**config.mk**
```make
export PLATFORM = asap7
export DESIGN_NAME = control_unit
export DESIGN_NICKNAME = d
export VERILOG_FILES = /design/src/rtl/cu_pkg.sv /design/src/rtl/cu_decode.sv /design/src/rtl/control_unit.sv
export SDC_FILE = /design/constraint.sdc
export NUM_CORES = 1
export LEC_CHECK = 0
export BUFFER_PORTS_ARGS = -buffer_cell BUFx2_ASAP7_75t_R
export CELL_PAD_IN_SITES_DETAIL_PLACEMENT = 0
export CELL_PAD_IN_SITES_GLOBAL_PLACEMENT = 2
export CORE_MARGIN = 2
export CORE_UTILIZATION = 19
export CORNER = TC
export CTS_BUF_LIST = BUFx16f_ASAP7_75t_R
export CTS_CLUSTER_SIZE = 20
export DETAILED_ROUTE_END_ITERATION = 7
export GPL_ROUTABILITY_DRIVEN = 0
export PLACE_DENSITY_LB_ADDON = 0.1
export SLEW_MARGIN = 25
export SYNTH_ARGS = -nofsm -noshare
export SYNTH_HDL_FRONTEND = slang
export SYNTH_SLANG_ARGS = --single-unit
export TNS_END_PERCENT = 30
```
**constraint.sdc**
```tcl
# times in ps, capacitances in fF
create_clock -name clock -period 230 [get_ports clock]
set_input_delay 34.5 -clock clock [delete_from_list [all_inputs] [get_ports clock]]
set_output_delay 34.5 -clock clock [all_outputs]
set_load 5 [all_outputs]
```
**src/rtl/cu_pkg.sv**
```systemverilog
`default_nettype none
// ============================================================================
//  Module      : cu_pkg
//  Description : Shared encodings for the control unit: FSM state codes,
//                opcodes, register-function codes, mux-select codes, the
//                control-word struct and small helper functions.
//  Ports       : none (package)
//  Revision    : 1.0  initial release
// ============================================================================
package cu_pkg;

   // State codes are visible on t_state, so the values are fixed.
   typedef enum logic [2:0] {
      S_IDLE    = 3'd0,
      S_FETCH_L = 3'd1,
      S_FETCH_H = 3'd2,
      S_DECODE  = 3'd3,
      S_EXEC    = 3'd4,
      S_HALT    = 3'd7
   } state_t;

   // Opcodes (ir[15:12])
   localparam logic [3:0] OP_NOP       = 4'h0;
   localparam logic [3:0] OP_LDI       = 4'h1;
   localparam logic [3:0] OP_ALU_FIRST = 4'h2;
   localparam logic [3:0] OP_ALU_LAST  = 4'h7;
   localparam logic [3:0] OP_LD        = 4'h8;
   localparam logic [3:0] OP_ST        = 4'h9;
   localparam logic [3:0] OP_BZ        = 4'hA;
   localparam logic [3:0] OP_LDAR      = 4'hB;
   localparam logic [3:0] OP_HLT       = 4'hF;

   // Register functions (IR, ARF, RF); 2'b10 is decrement, not issued here.
   localparam logic [1:0] FUN_CLEAR = 2'b00;
   localparam logic [1:0] FUN_LOAD  = 2'b01;
   localparam logic [1:0] FUN_INC   = 2'b11;

   // Mux selects
   localparam logic [1:0] MUXA_ALU  = 2'b00;
   localparam logic [1:0] MUXA_IRL  = 2'b01;
   localparam logic [1:0] MUXA_MEM  = 2'b10;
   localparam logic [1:0] MUXB_IR   = 2'b10;
   localparam logic [1:0] OUTB_PC   = 2'b00;
   localparam logic [1:0] OUTB_AR   = 2'b01;

   localparam logic [3:0] ALU_PASS_A = 4'b0000;
   localparam logic [3:0] ARF_PC     = 4'b0001;
   localparam logic [3:0] ARF_AR     = 4'b0010;
   localparam int         FLAG_Z     = 3;

   typedef struct packed {
      logic [1:0] outasel;
      logic [1:0] outbsel;
      logic [1:0] muxsel_a;
      logic [1:0] muxsel_b;
      logic [1:0] funsel_ir;
      logic [1:0] funsel_arf;
      logic [1:0] funsel_rf;
      logic [3:0] funsel_alu;
      logic [3:0] regsel_rf;
      logic [3:0] regsel_arf;
      logic       cs_mem;
      logic       wr_mem;
      logic       ir_enable;
      logic       ir_lh;
      logic       muxsel_c;
      logic [2:0] rf_o1sel;
      logic [2:0] rf_o2sel;
      logic [3:0] rf_tsel;
   } ctrl_t;

   // Quiescent control word: no enables, all selects zero.
   function automatic ctrl_t ctrl_none();
      ctrl_t c;
      c            = '0;
      c.funsel_ir  = FUN_CLEAR;
      c.funsel_arf = FUN_CLEAR;
      c.funsel_rf  = FUN_CLEAR;
      return c;
   endfunction

   function automatic logic [3:0] onehot4(input logic [1:0] idx);
      return 4'b0001 << idx;
   endfunction

   // Both fetch halves read memory at PC, load one IR byte and bump PC.
   function automatic ctrl_t fetch_ctrl(input logic high_half);
      ctrl_t c;
      c            = ctrl_none();
      c.cs_mem     = 1'b1;
      c.outbsel    = OUTB_PC;
      c.ir_enable  = 1'b1;
      c.funsel_ir  = FUN_LOAD;
      c.ir_lh      = high_half;
      c.regsel_arf = ARF_PC;
      c.funsel_arf = FUN_INC;
      return c;
   endfunction

endpackage
`default_nettype wire

```
**src/rtl/cu_decode.sv**
```systemverilog
`default_nettype none
// ============================================================================
//  Module      : cu_decode
//  Description : Combinational mapping from the instruction register (and the
//                Z flag for BZ) to the control word driven during EXEC.
//  Ports       : ir       in  16  instruction register
//                alu_flag in  4   {Z,C,N,O}, Z in bit 3
//                ctrl     out     EXEC control word
//                hlt      out 1   instruction is HLT
//  Revision    : 1.0  initial release
// ============================================================================
module cu_decode
   import cu_pkg::*;
#(
   parameter int OPW = 4
) (
   input  logic [15:0] ir,
   input  logic [3:0]  alu_flag,
   output ctrl_t       ctrl,
   output logic        hlt
);

   logic [OPW-1:0] op;
   logic [1:0]     rd;
   logic [1:0]     rs1;
   logic [1:0]     rs2;
   logic           unused_bits;

   assign op  = ir[15 -: OPW];
   assign rd  = ir[11:10];
   assign rs1 = ir[9:8];
   assign rs2 = ir[7:6];
   assign hlt = (op == OP_HLT);

   // Low IR byte reaches the RF through muxsel_a, C/N/O only matter to the ALU.
   assign unused_bits = ^{ir[5:0], alu_flag[2:0]};

   always_comb begin
      ctrl = ctrl_none();
      case (op) inside
         OP_NOP: ;
         OP_LDI: begin
            ctrl.muxsel_a  = MUXA_IRL;
            ctrl.funsel_rf = FUN_LOAD;
            ctrl.regsel_rf = onehot4(rd);
         end
         [OP_ALU_FIRST:OP_ALU_LAST]: begin
            ctrl.funsel_alu = {1'b0, op[2:0]};
            ctrl.rf_o1sel   = {1'b0, rs1};
            ctrl.rf_o2sel   = {1'b0, rs2};
            ctrl.muxsel_c   = 1'b0;
            ctrl.muxsel_a   = MUXA_ALU;
            ctrl.funsel_rf  = FUN_LOAD;
            ctrl.regsel_rf  = onehot4(rd);
         end
         OP_LD: begin
            ctrl.cs_mem    = 1'b1;
            ctrl.wr_mem    = 1'b0;
            ctrl.outbsel   = OUTB_AR;
            ctrl.muxsel_a  = MUXA_MEM;
            ctrl.funsel_rf = FUN_LOAD;
            ctrl.regsel_rf = onehot4(rd);
         end
         OP_ST: begin
            ctrl.rf_o1sel   = {1'b0, rs1};
            ctrl.funsel_alu = ALU_PASS_A;
            ctrl.cs_mem     = 1'b1;
            ctrl.wr_mem     = 1'b1;
            ctrl.outbsel    = OUTB_AR;
         end
         OP_BZ: begin
            if (alu_flag[FLAG_Z]) begin
               ctrl.muxsel_b   = MUXB_IR;
               ctrl.funsel_arf = FUN_LOAD;
               ctrl.regsel_arf = ARF_PC;
            end
         end
         OP_LDAR: begin
            ctrl.muxsel_b   = MUXB_IR;
            ctrl.funsel_arf = FUN_LOAD;
            ctrl.regsel_arf = ARF_AR;
         end
         // 0xC-0xE behave as NOP; HLT itself drives no enables.
         default: ;
      endcase
   end

endmodule
`default_nettype wire

```
**src/rtl/control_unit.sv**
```systemverilog
`default_nettype none
// ============================================================================
//  Module      : control_unit
//  Description : Four-cycle instruction sequencer (FETCH_L, FETCH_H, DECODE,
//                EXEC) with IDLE and HALT, driving datapath mux selects,
//                register functions and memory strobes.
//  Ports       : clock, reset (sync, active-high), run, ir[15:0],
//                alu_flag[3:0] in; halted, t_state[2:0], mux selects,
//                register functions/enables, memory strobes, RF selects out.
//  Revision    : 1.0  initial release
// ============================================================================
module control_unit
   import cu_pkg::*;
#(
   parameter int OPW = 4
) (
   input  logic        clock,
   input  logic        reset,
   input  logic        run,
   input  logic [15:0] ir,
   input  logic [3:0]  alu_flag,
   output logic        halted,
   output logic [2:0]  t_state,
   output logic [1:0]  outasel,
   output logic [1:0]  outbsel,
   output logic [1:0]  muxsel_a,
   output logic [1:0]  muxsel_b,
   output logic [1:0]  funsel_ir,
   output logic [1:0]  funsel_arf,
   output logic [1:0]  funsel_rf,
   output logic [3:0]  funsel_alu,
   output logic [3:0]  regsel_rf,
   output logic [3:0]  regsel_arf,
   output logic        cs_mem,
   output logic        wr_mem,
   output logic        ir_enable,
   output logic        ir_lh,
   output logic        muxsel_c,
   output logic [2:0]  rf_o1sel,
   output logic [2:0]  rf_o2sel,
   output logic [3:0]  rf_tsel
);

   state_t state;
   ctrl_t  exec_ctrl;
   ctrl_t  ctrl;
   logic   is_hlt;

   cu_decode #(
      .OPW (OPW)
   ) u_decode (
      .ir       (ir),
      .alu_flag (alu_flag),
      .ctrl     (exec_ctrl),
      .hlt      (is_hlt)
   );

   // HALT is only left through reset; run is sampled only at EXEC/IDLE so a
   // falling run lets the current instruction finish.
   always_ff @(posedge clock) begin
      if (reset) begin
         state <= S_IDLE;
      end else begin
         case (state)
            S_IDLE:    if (run) state <= S_FETCH_L;
            S_FETCH_L: state <= S_FETCH_H;
            S_FETCH_H: state <= S_DECODE;
            S_DECODE:  state <= S_EXEC;
            S_EXEC: begin
               if (is_hlt)   state <= S_HALT;
               else if (run) state <= S_FETCH_L;
               else          state <= S_IDLE;
            end
            S_HALT:    state <= S_HALT;
            default:   state <= S_IDLE;
         endcase
      end
   end

   // Reset masks the decode so no strobe escapes in the cycle reset is seen,
   // even when the state register still holds a fetch or EXEC state.
   always_comb begin
      ctrl = ctrl_none();
      if (!reset) begin
         case (state)
            S_FETCH_L: ctrl = fetch_ctrl(1'b0);
            S_FETCH_H: ctrl = fetch_ctrl(1'b1);
            S_EXEC:    ctrl = exec_ctrl;
            default:   ;
         endcase
      end
   end

   assign halted     = (state == S_HALT) && !reset;
   assign t_state    = reset ? 3'd0 : state;
   assign outasel    = ctrl.outasel;
   assign outbsel    = ctrl.outbsel;
   assign muxsel_a   = ctrl.muxsel_a;
   assign muxsel_b   = ctrl.muxsel_b;
   assign funsel_ir  = ctrl.funsel_ir;
   assign funsel_arf = ctrl.funsel_arf;
   assign funsel_rf  = ctrl.funsel_rf;
   assign funsel_alu = ctrl.funsel_alu;
   assign regsel_rf  = ctrl.regsel_rf;
   assign regsel_arf = ctrl.regsel_arf;
   assign cs_mem     = ctrl.cs_mem;
   assign wr_mem     = ctrl.wr_mem;
   assign ir_enable  = ctrl.ir_enable;
   assign ir_lh      = ctrl.ir_lh;
   assign muxsel_c   = ctrl.muxsel_c;
   assign rf_o1sel   = ctrl.rf_o1sel;
   assign rf_o2sel   = ctrl.rf_o2sel;
   assign rf_tsel    = ctrl.rf_tsel;

endmodule
`default_nettype wire

```
Word level (Yosys, flattened, before mapping)
Index checks and enable logic that the tools add are counted.
Widths: inputs -> output; s select.
- register bits after elaboration: 3
- input port bits: 23
- logic and storage cells: 85
- $lt $le $gt $ge: 2
- equal/unequal tests: 12
- shifts and indexed selects: 1
- mux-type cells: 64
- reduce and logical (&&, ||, !) cells: 5
- operators with widths (operator ; number):
    $pmux 39 s3 ; 1
    $mux 2 ; 27
    $mux 4 ; 12
    $mux 39 ; 1
    $mux 3 ; 10
    $eq 4x4->1 const B ; 5
    $pmux 3 s6 ; 1
    $mux 1 ; 12
    $eq 3x2->1 const B ; 2
    $eq 3x3->1 const B ; 2
    $eq 4x1->1 const B ; 1
    $ge 4x2->1 const B ; 1
    $le 4x3->1 const B ; 1
    $logic_not 4->1 ; 1
    $shl 1x2->4 const A ; 1
    $eq 3x1->1 const B ; 1
    $logic_not 3->1 ; 1
    $logic_and 1x1->1 ; 2
    $ne 2x2->1 const B ; 1
    $logic_not 1->1 ; 1

Longest topological paths before layout
Gate-level depths: netlist (run 1).
- depth after elaboration: 10
- gate-level depth with buffers: 5

Modules after synthesis
From an unflattened synthesis (run 1), not the netlist that was laid out.
- cell total of the unflattened synthesis: 137
- area total of the unflattened synthesis: 12.728 µm²
- by module, submodules not included (module ; times used ; cells an instance ; area each (µm²) ; seq. area each (µm²)):
    control_unit ; 1 ; 82 ; 8.311 ; 0.875
    cu_decode ; 1 ; 55 ; 4.418 ; 0.000

Least setup slack after synthesis (run 1)
OpenSTA, ideal clock, no wires.
- path type: register to output
- from: register state[2]
- to: output port regsel_rf[0]
- arrival time: 191.6 ps
- required time: 195.5 ps
- setup slack: 3.9 ps
- stages on the path, launching flop included: 6
- path buffers: 2
- cell sequence: DFFHQNx1 BUFx12f INVx6 AND4x1 BUFx6f AND4x2
- longest elaborated chain between the ends: 3
- elaborated cells between the ends (all ways): 5
- those cells by class: eq/ne: 3; mux: 2
- ends and longest elaborated chain (what ; RTL line ; source):
    start, declared ; control_unit.sv:44 ; state_t state;
    start signal, assigned ; control_unit.sv:62 ; state <= S_IDLE;
    start signal, assigned ; control_unit.sv:65 ; S_IDLE: if (run) state <= S_FETCH_L;
    start signal, assigned ; control_unit.sv:66 ; S_FETCH_L: state <= S_FETCH_H;
    $eq 3x3->1 (tied with other cells) ; control_unit.sv:85 ; case (state)
    $pmux 39 s3 (*) ; control_unit.sv:85 ;
    $mux 39 (*) ; control_unit.sv:84 ; if (!reset) begin
    end, declared ; control_unit.sv:32 ; output logic [3:0] regsel_rf,
Mark *: on every way between the ends. The rest lies on a longest branch, timed or not.

Worst setup path after layout (run 1)
- from: register state[2]
- to: output port regsel_rf[3]
The elaborated chain is that of the path after synthesis.

==> flow_metrics.env, run 1 <==
export IMPL_yosysWarnings=1
export IMPL_finalHoldViolCount=0
export IMPL_largest_register_ffs=3
export IMPL_finalNonFillerCells=191
export IMPL_fp_dieW_um=11.0
export IMPL_crit_fanout=6
export IMPL_cpLargestDelayFamily="simple AND/OR/NAND/NOR gates"
export IMPL_worst_path_buf_inv=3
export IMPL_drt_drc_violations_left=0
export IMPL_syn_avg_cell_area_um2=0.104
export IMPL_top_register="state"
export IMPL_routed_wl_um=326
export IMPL_status="finished, violations left"
export IMPL_cts_tree="done"
export IMPL_total_power_uw=186
export IMPL_synthTopCellsByArea="BUFx2, AND2x2, AND3x1"
export IMPL_start_util_pct=20.0
export IMPL_clk_latency_ps=33
export IMPL_skew_ps=0.701
export IMPL_fin_crit_sh_pct=115
export IMPL_slew_violations=0
export IMPL_leakage_uw=0.0183
export IMPL_drive_gt1_share_pct=65.2
export IMPL_yosys_area_share_xor_xnor_pct=5.12
export IMPL_first_pass_iters=2
export IMPL_crit_chain="INVx6 > AND4x1 > BUFx6f > AND4x2 > BUFx6f"
export IMPL_slowest_stage="DFFHQNx1"
export IMPL_grt_first_pass_wirelength_um=507
export IMPL_period_minus_slack_ps=264
export IMPL_cts_buffers=3
export IMPL_dieArea_um2=122
export IMPL_vias=918
export IMPL_max_stage_delay_ps=65
export IMPL_n_fill_cell=256
export IMPL_synth_comb_area_leader="simple AND/OR/NAND/NOR gates"
export IMPL_cts_buffer_depth=2
export IMPL_syn_to_final_growth_pct=66.6
export IMPL_antenna_left=0
export IMPL_failed_checks="setup timing"
export IMPL_path_clk_slew_ps=6
export IMPL_placementRows=25
export IMPL_synthSimpleGateAreaFrac_pct=42.9
export IMPL_die_height_um=11.0
export IMPL_syn_area_um2=9.39
export IMPL_cap_violations=0
export IMPL_synthAdderAreaFrac_pct=0
export IMPL_drt_initial_drc_count=18
export IMPL_hp_class="input pin to flip-flop"
export IMPL_synth_cells=90
export IMPL_numPlacedInstances=185
export IMPL_cts_sinks=3
export IMPL_port_buffers=42
export IMPL_timing_final_ws_setup_ps=-34.1
export IMPL_routed_via_density=4.81
export IMPL_fp_coreArea_um2=47.0
export IMPL_critPathRequiredTime_ps=196
export IMPL_hold_buffers=0
export IMPL_holdWs_ps=62.8
export IMPL_slew_headroom_pct=83.7
export IMPL_n_antenna_cell=0
export IMPL_startpoint_type="flip-flop"
export IMPL_multi_input_area_um2=5.93
export IMPL_num_io_pins=68
export IMPL_worstSetupPathType="flip-flop to output port"
export IMPL_peakVddDrop_mv=2.66
export IMPL_fmax_mhz=3790
export IMPL_grt_pass1_vias=936
export IMPL_synth_area_leader_cell="BUFx2"
export IMPL_rsz0062_at_grt="true"
export IMPL_root_buffer="BUFx16f"
export IMPL_crit_top_cell="BUFx6f"
export IMPL_synth_top_area_share_pct=14.0
export IMPL_arrival_ps=230
export IMPL_gr_usage_all_layers_pct=3.27
export IMPL_worst_pin_slew_ps=52.0
export IMPL_worstSetupEndpointType="output port"
export IMPL_final_nets=165
export IMPL_grt_max_degree=9
export IMPL_finalSetupViolations=26
export IMPL_synth_compound_area_share_pct=14.1
export IMPL_seqCellArea_um2=0.875
export IMPL_place_hpwl_um=288
export IMPL_ys_seq_area_share_pct=9.32
export IMPL_overflow=0
export IMPL_h_tree_depth=1
export IMPL_top_regs="state x3"
export IMPL_wl_per_cell_um=1.71
export IMPL_cellPowerDensity_nw_per_um2=11900
export IMPL_synth_seq_cells=3
export IMPL_ys_types=29
-- cells by family (layout without fill, tap and decap cells) --
kind of cell    Yosys count  count (layout)
simple gates             39              39
buf+inv                  33              69
compound gates           11              11
xor+xnor                  3               3
flops                     3               3
other cells               1              16
-- final timing paths --
| kind | from | end | depth (start not counted) | slack (ps) |
|---|---|---|---|---|
| hold reg to reg | state[0] | state[2] | 3 | 114 |
| setup reg to reg | state[2] | state[0] | 5 | 39 |
| setup / recovery | state[2] | regsel_rf[3] | 5 | -34 |
| hold / removal | run | state[0] | 4 | 63 |
-- repair_timing --
| item | 4_1_cts | 5_1_grt |
|---|---|---|
| cloned | 1 | 0 |
| setup endpoints to repair | 26 | 26 |
| setup buffers | 1 | 0 |
| gates resized for setup | 42 | 0 |
| pin swaps | 7 | 1 |
| endpoints found under the hold margin | 0 | 0 |
-- where the power goes --
group          total [µW]  internal (µW)  leakage, µW  switching (µW)
Combinational        60.2           25.1       0.0161            35.1
Sequential           19.6           17.7     0.000671            1.98
Clock                 106           90.4      0.00156            15.8
Total                 186            133       0.0183            52.9
-- per-layer routing --
| layer | routed length [µm] | track usage, % | vias to the layer above |
|---|---|---|---|
| M1 | - | - | 376 |
| M2 | 136 | 6.91 | 440 |
| M3 | 120 | 5.24 | 76 |
| M4 | 48 | 2.35 | 26 |
| M5 | 20 | 1.74 | 0 |
| M6 | 0 | 0 | 0 |
| M7 | 0 | 0 | - |
-- tightest hold or removal path, cell delays in order --
cell,delay (ps)
BUFx2,15
AND2x2,17
AO21x1,18
AO211x2,23
-- synth_stat cells, drive strengths merged --
cell and number:
OA211 2, NOR2 4, INV 10, AO211 1, AO33 2, AND2 10
OR2 2, BUF 23, OA21 2, XNOR2 2, XOR2 1, OR3 1
AND4 6, AND5 3, AO21 4, TIELO 1, AND3 13, DFFHQN 3
-- cell usage in the layout (no fill, tap or decap) --
cell type  instances
BUFx3             22
BUFx2             22
TIELOx1           16
BUFx6f            11
AND2x2            10
AND3x1            10
INVx1              9
AND4x2             4
NOR2x1             3
AO21x1             3
BUFx16f            3
DFFHQNx1           3
AND3x4             2
AND5x1             2
OR2x2              2
AO33x2             2
AND4x1             2
XNOR2x2            2
OA211x2            2
OA21x2             2
INVx3              1
XOR2x2             1
INVx6              1
AND3x2             1
OR3x1              1
NOR2x2             1
AND5x2             1
AO211x2            1
AO21x2             1
-- metrics by stage --
step / setup TNS (ps) / setup slack [ps] / instance area, µm² / utilization [%]
floorplan: 0 / 3.87 / 10.0 / -
global placement: -14.3 / -3.58 / 13.5 / 28.7
detailed placement: -16.7 / -4.48 / 13.5 / 28.7
CTS: -652 / -35.6 / 15.6 / 33.3
global route: -780 / -40.2 / 15.6 / 33.3
finish: -625 / -34.1 / 15.6 / 33.3
-- layout make-up --
type | instances | share of cell area, %
clock buffer | 3 | 6.15
clock inverter | 1 | 0.280
inverter | 10 | 3.45
multi-input combinational | 53 | 37.9
sequential | 3 | 5.59
tap | 50 | 9.32
tie | 16 | 4.47
timing repair buffer | 55 | 32.8
(Power assumes the default switching activity.)
==> run 2, diff against run 1 <==
Settings changed: GPL_TIMING_DRIVEN set to 0.
==> flow_metrics.env, run 2 (synthesis gave the netlist of run 1 again) <==
export IMPL_intPower_uw=140
export IMPL_largest_register_ffs=3
export IMPL_n_fill_cell=252
export IMPL_grt_max_degree=11
export IMPL_h_tree_depth=1
export IMPL_rsz0062_at_grt="true"
export IMPL_cap_violations=0
export IMPL_hold_buffers=0
export IMPL_crit_chain="BUFx12 > INVx8 > AND4x2 > BUFx6f > AND4x2 > BUFx6f"
export IMPL_critPathRequiredTime_ps=196
export IMPL_n_antenna_cell=0
export IMPL_first_pass_iters=2
export IMPL_final_cell_mix="BUFx2, TIELOx1, BUFx3, BUFx6f"
export IMPL_finalNonFillerCells=203
export IMPL_skew_ps=0.704
export IMPL_slowest_stage="DFFHQNx1"
export IMPL_worstSetupPathType="flip-flop to output port"
export IMPL_routed_via_density=4.63
export IMPL_total_power_uw=195
export IMPL_drt_initial_drc_count=31
export IMPL_reg2reg_setup_slack_ps=38
export IMPL_dieArea_um2=122
export IMPL_max_stage_delay_ps=50
export IMPL_seqPwrFrac_pct=9.4
export IMPL_drt_drc_violations_left=0
export IMPL_crit_fanout=5
export IMPL_switching_share_pct=28.1
export IMPL_fmax_mhz=3680
export IMPL_status="finished, violations left"
export IMPL_cellPowerDensity_nw_per_um2=11600
export IMPL_place_hpwl_um=281
export IMPL_vias=939
export IMPL_num_io_pins=68
export IMPL_period_minus_slack_ps=272
export IMPL_startpoint_type="flip-flop"
export IMPL_fp_coreArea_um2=47.0
export IMPL_grt_pass1_vias=968
export IMPL_die_height_um=11.0
export IMPL_cts_buffer_depth=2
export IMPL_holdWs_ps=49.8
export IMPL_timing_final_ws_setup_ps=-42.1
export IMPL_seqCellArea_um2=0.875
export IMPL_slew_violations=0
export IMPL_path_clk_slew_ps=6
export IMPL_root_buffer="BUFx16f"
export IMPL_final_nets=177
export IMPL_port_buffers=41
export IMPL_finalHoldViolCount=0
export IMPL_cts_sinks=3
export IMPL_combPwrFrac_pct=36.1
export IMPL_gr_usage_all_layers_pct=3.21
export IMPL_drive_gt1_share_pct=68.6
export IMPL_wl_per_cell_um=1.59
export IMPL_top_register="state"
export IMPL_overflow=0
export IMPL_worstSetupEndpointType="output port"
export IMPL_finalSetupViolations=24
export IMPL_cts_tree="done"
export IMPL_clk_latency_ps=34
export IMPL_worst_pin_slew_ps=46.0
export IMPL_multi_input_area_um2=5.95
export IMPL_antenna_left=0
export IMPL_top_regs="state x3"
export IMPL_placed_area_um2=14.5
export IMPL_switching_power_uw=54.7
export IMPL_peakVddDrop_mv=2.66
export IMPL_pwr_share_clk_pct=54.5
export IMPL_syn_to_final_growth_pct=79.3
export IMPL_placementRows=25
export IMPL_stdcell_area_um2=16.8
export IMPL_slew_headroom_pct=85.6
export IMPL_cts_buffers=3
export IMPL_grt_first_pass_wirelength_um=502
export IMPL_numPlacedInstances=196
export IMPL_arrival_ps=238
export IMPL_fp_dieW_um=11.0
export IMPL_hp_class="input pin to flip-flop"
export IMPL_mostFrequentLayoutCell="BUFx2"
export IMPL_failed_checks="setup timing"
export IMPL_leakage_uw=0.0211
export IMPL_fin_crit_sh_pct=118
export IMPL_routed_wl_um=323
export IMPL_start_util_pct=20.0
-- run 2: path summary, 6_finish.rpt --
path / cells past startpoint / endpoint / start
worst max-delay path: 6 / regsel_rf[0] / state[2]
worst min-delay path: 3 / state[2] / reset
worst max register to register: 5 / state[1] / state[2]
worst min register to register: 3 / state[2] / state[0]
-- run 2: critical path: cells and delay by family (launching register included) --
kind | cells | cell delay [ps]
buffers and inverters | 4 | 79
flip-flops | 1 | 50
AND/OR/NAND/NOR | 2 | 72
-- run 2: layout make-up --
type	instances	share of cell area [%]
Multi-Input combinational cell	53	35.3
Clock inverter	1	0.260
Tie cell	16	4.16
Tap cell	50	8.66
Sequential cell	3	5.19
Clock buffer	3	5.71
Buffer	23	12.8
Inverter	10	3.38
Timing Repair Buffer	44	24.5
-- run 2: stage by stage --
stage | TNS, ps | setup WS (ps) | utilization, %
after detailed placement | -179 | -20.9 | 30.8
after global routing | -926 | -48.7 | 35.8
after floorplan | 0 | 3.87 | -
after CTS | -780 | -42.5 | 35.4
after global placement | -177 | -20.7 | 30.8
final | -766 | -42.1 | 35.8
-- run 2: what timing repair did --
item                                    in CTS  in global routing
setup buffers                                2                  0
gates cloned                                 1                  0
endpoints found under the setup margin      24                 26
pin swaps                                    8                  0
resized for setup                           45                  4
-- run 2: layer usage --
metal  track usage (%)  wire length [µm]  vias up
M1                   -                 -      400
M2                6.80               135      444
M3                5.34               124       70
M4                2.25                45       25
M5                1.48                18        0
M6                   0                 0        0
M7                   0                 0        -
-- run 2: power by group through the flow --
stage / registers [µW] / logic [µW] / clock network [µW]
floorplan: 18.4 / 50.6 / 0
global placement: 18.4 / 64.3 / 0
detailed placement: 18.4 / 64.5 / 0
CTS: 18.2 / 70.2 / 107
global route: 18.3 / 73.7 / 109
finish: 18.2 / 70.3 / 106
==> run 3, diff against run 2 <==
Settings changed: CORE_ASPECT_RATIO set to 1.2.
==> flow_metrics.env, run 3 (synthesis gave the netlist of run 1 again) <==
export IMPL_status="finished, violations left"
export IMPL_failed_checks="setup timing"
export IMPL_n_antenna_cell=0
export IMPL_hold_buffers=0
export IMPL_start_util_pct=20.4
export IMPL_critPathRequiredTime_ps=196
export IMPL_n_fill_cell=263
export IMPL_max_stage_delay_ps=50
export IMPL_antenna_left=0
export IMPL_gr_usage_all_layers_pct=3.30
export IMPL_grt_max_degree=11
export IMPL_largest_register_ffs=3
export IMPL_mostFrequentLayoutCell="BUFx2"
export IMPL_hp_class="input pin to flip-flop"
export IMPL_vias=937
export IMPL_placementRows=27
export IMPL_grt_pass1_vias=956
export IMPL_worstSetupPathType="flip-flop to output port"
export IMPL_finalSetupViolations=24
export IMPL_final_nets=177
export IMPL_arrival_ps=237
export IMPL_holdWs_ps=48.1
export IMPL_first_pass_iters=3
export IMPL_leakage_uw=0.0213
export IMPL_num_io_pins=68
export IMPL_syn_to_final_growth_pct=80.6
export IMPL_clk_latency_ps=34
export IMPL_overflow=0
export IMPL_crit_fanout=5
export IMPL_seqCellArea_um2=0.875
export IMPL_top_register="state"
export IMPL_cts_tree="done"
export IMPL_drive_gt1_share_pct=68.6
export IMPL_skew_ps=0.606
export IMPL_path_clk_slew_ps=6
export IMPL_fp_dieW_um=10.4
export IMPL_final_util_pct=36.8
export IMPL_h_tree_depth=1
export IMPL_peakVddDrop_mv=1.87
export IMPL_final_cell_mix="BUFx2, TIELOx1, BUFx6f, BUFx3"
export IMPL_slew_violations=0
export IMPL_worstSetupEndpointType="output port"
export IMPL_wl_per_cell_um=1.63
export IMPL_place_hpwl_um=289
export IMPL_cts_sinks=3
export IMPL_period_minus_slack_ps=271
export IMPL_cap_violations=0
export IMPL_reg2reg_setup_slack_ps=37
export IMPL_dieArea_um2=122
export IMPL_top_regs="state x3"
export IMPL_grt_first_pass_wirelength_um=503
export IMPL_routed_wl_um=337
export IMPL_slowest_stage="DFFHQNx1"
export IMPL_die_height_um=11.7
export IMPL_root_buffer="BUFx16f"
export IMPL_routed_via_density=4.53
export IMPL_port_buffers=41
export IMPL_worst_path_buf_inv=4
export IMPL_drt_drc_violations_left=0
export IMPL_cts_buffer_depth=2
export IMPL_startpoint_type="flip-flop"
export IMPL_slew_headroom_pct=85.1
export IMPL_finalHoldViolCount=0
export IMPL_cellPowerDensity_nw_per_um2=11500
export IMPL_fin_crit_sh_pct=118
export IMPL_fmax_mhz=3690
export IMPL_rsz0062_at_grt="true"
export IMPL_multi_input_area_um2=5.85
export IMPL_total_power_uw=195
export IMPL_timing_final_ws_setup_ps=-41.2
export IMPL_drt_initial_drc_count=20
export IMPL_cts_buffers=3
export IMPL_cpLargestDelayFamily="buffers and inverters"
export IMPL_worst_pin_slew_ps=47.7
export IMPL_fp_coreArea_um2=46.1
export IMPL_crit_chain="BUFx12 > INVx8 > AND4x2 > BUFx6f > AND4x2 > BUFx6f"
## run 3: cell types whose count changed in the layout (fill, tap and decap cells not counted)
cell and change:
BUFx3 -3, BUFx6f +2, AND3x2 +1, AND3x4 -1
BUFx2 +1
## run 3: timing repair
| item | CTS | global route |
|---|---|---|
| pin swaps | 9 | 0 |
| gates cloned | 1 | 0 |
| gates resized for setup | 49 | 2 |
| endpoints found under the setup margin | 24 | 25 |
| endpoints found under the hold margin | 0 | 0 |
| setup buffers | 1 | 1 |
## run 3: path summary, 6_finish.rpt
check,startpoint,to,cells past startpoint
setup / recovery,state[2],regsel_rf[3],6
hold / removal,reset,state[2],3
setup reg to reg,state[2],state[1],5
hold reg to reg,state[0],state[2],3
## run 3: worst min-delay path, delay by kind of cell
kind | cells | cell delay [ps]
buffers and inverters | 1 | 21
AND/OR/NAND/NOR | 1 | 13
AO/OA/AOI/OAI | 1 | 24
## run 3: power breakdown
part	internal, µW	total, µW	switching, µW
sequential	17.6	18.3	0.649
clock	90.4	106	15.8
combinational	32.1	70.6	38.4
## run 3: cell type report
class                   count  share of cell area (%)
clock buffers               3                    5.67
tie cells                  16                    4.13
clock inverters             1                   0.258
repair buffers             44                    24.9
well taps                  54                    9.29
plain buffers              23                    12.7
flip-flops and latches      3                    5.16
multi-input cells          53                    34.5
inverters                  10                    3.35
## run 3: routing by layer
| metal | vias up | track usage [%] | wire [µm] |
|---|---|---|---|
| M6 | 0 | 0 | 0 |
| M5 | 0 | 1.56 | 25 |
| M2 | 430 | 5.40 | 112 |
| M3 | 76 | 5.80 | 139 |
| M4 | 31 | 3.72 | 60 |
| M7 | - | 0 | 0 |
| M1 | 400 | - | - |
## run 3: through the flow
stage | setup slack [ps] | instance area (µm²) | cells | TNS, ps
finish | -41.2 | 17.0 | 207 | -777
global placement | -20.7 | 14.6 | 200 | -179
CTS | -46.0 | 16.8 | 206 | -843
global route | -48.5 | 17.0 | 207 | -937
floorplan | 3.87 | 10.0 | 105 | 0
detailed placement | -19.4 | 14.6 | 200 | -165
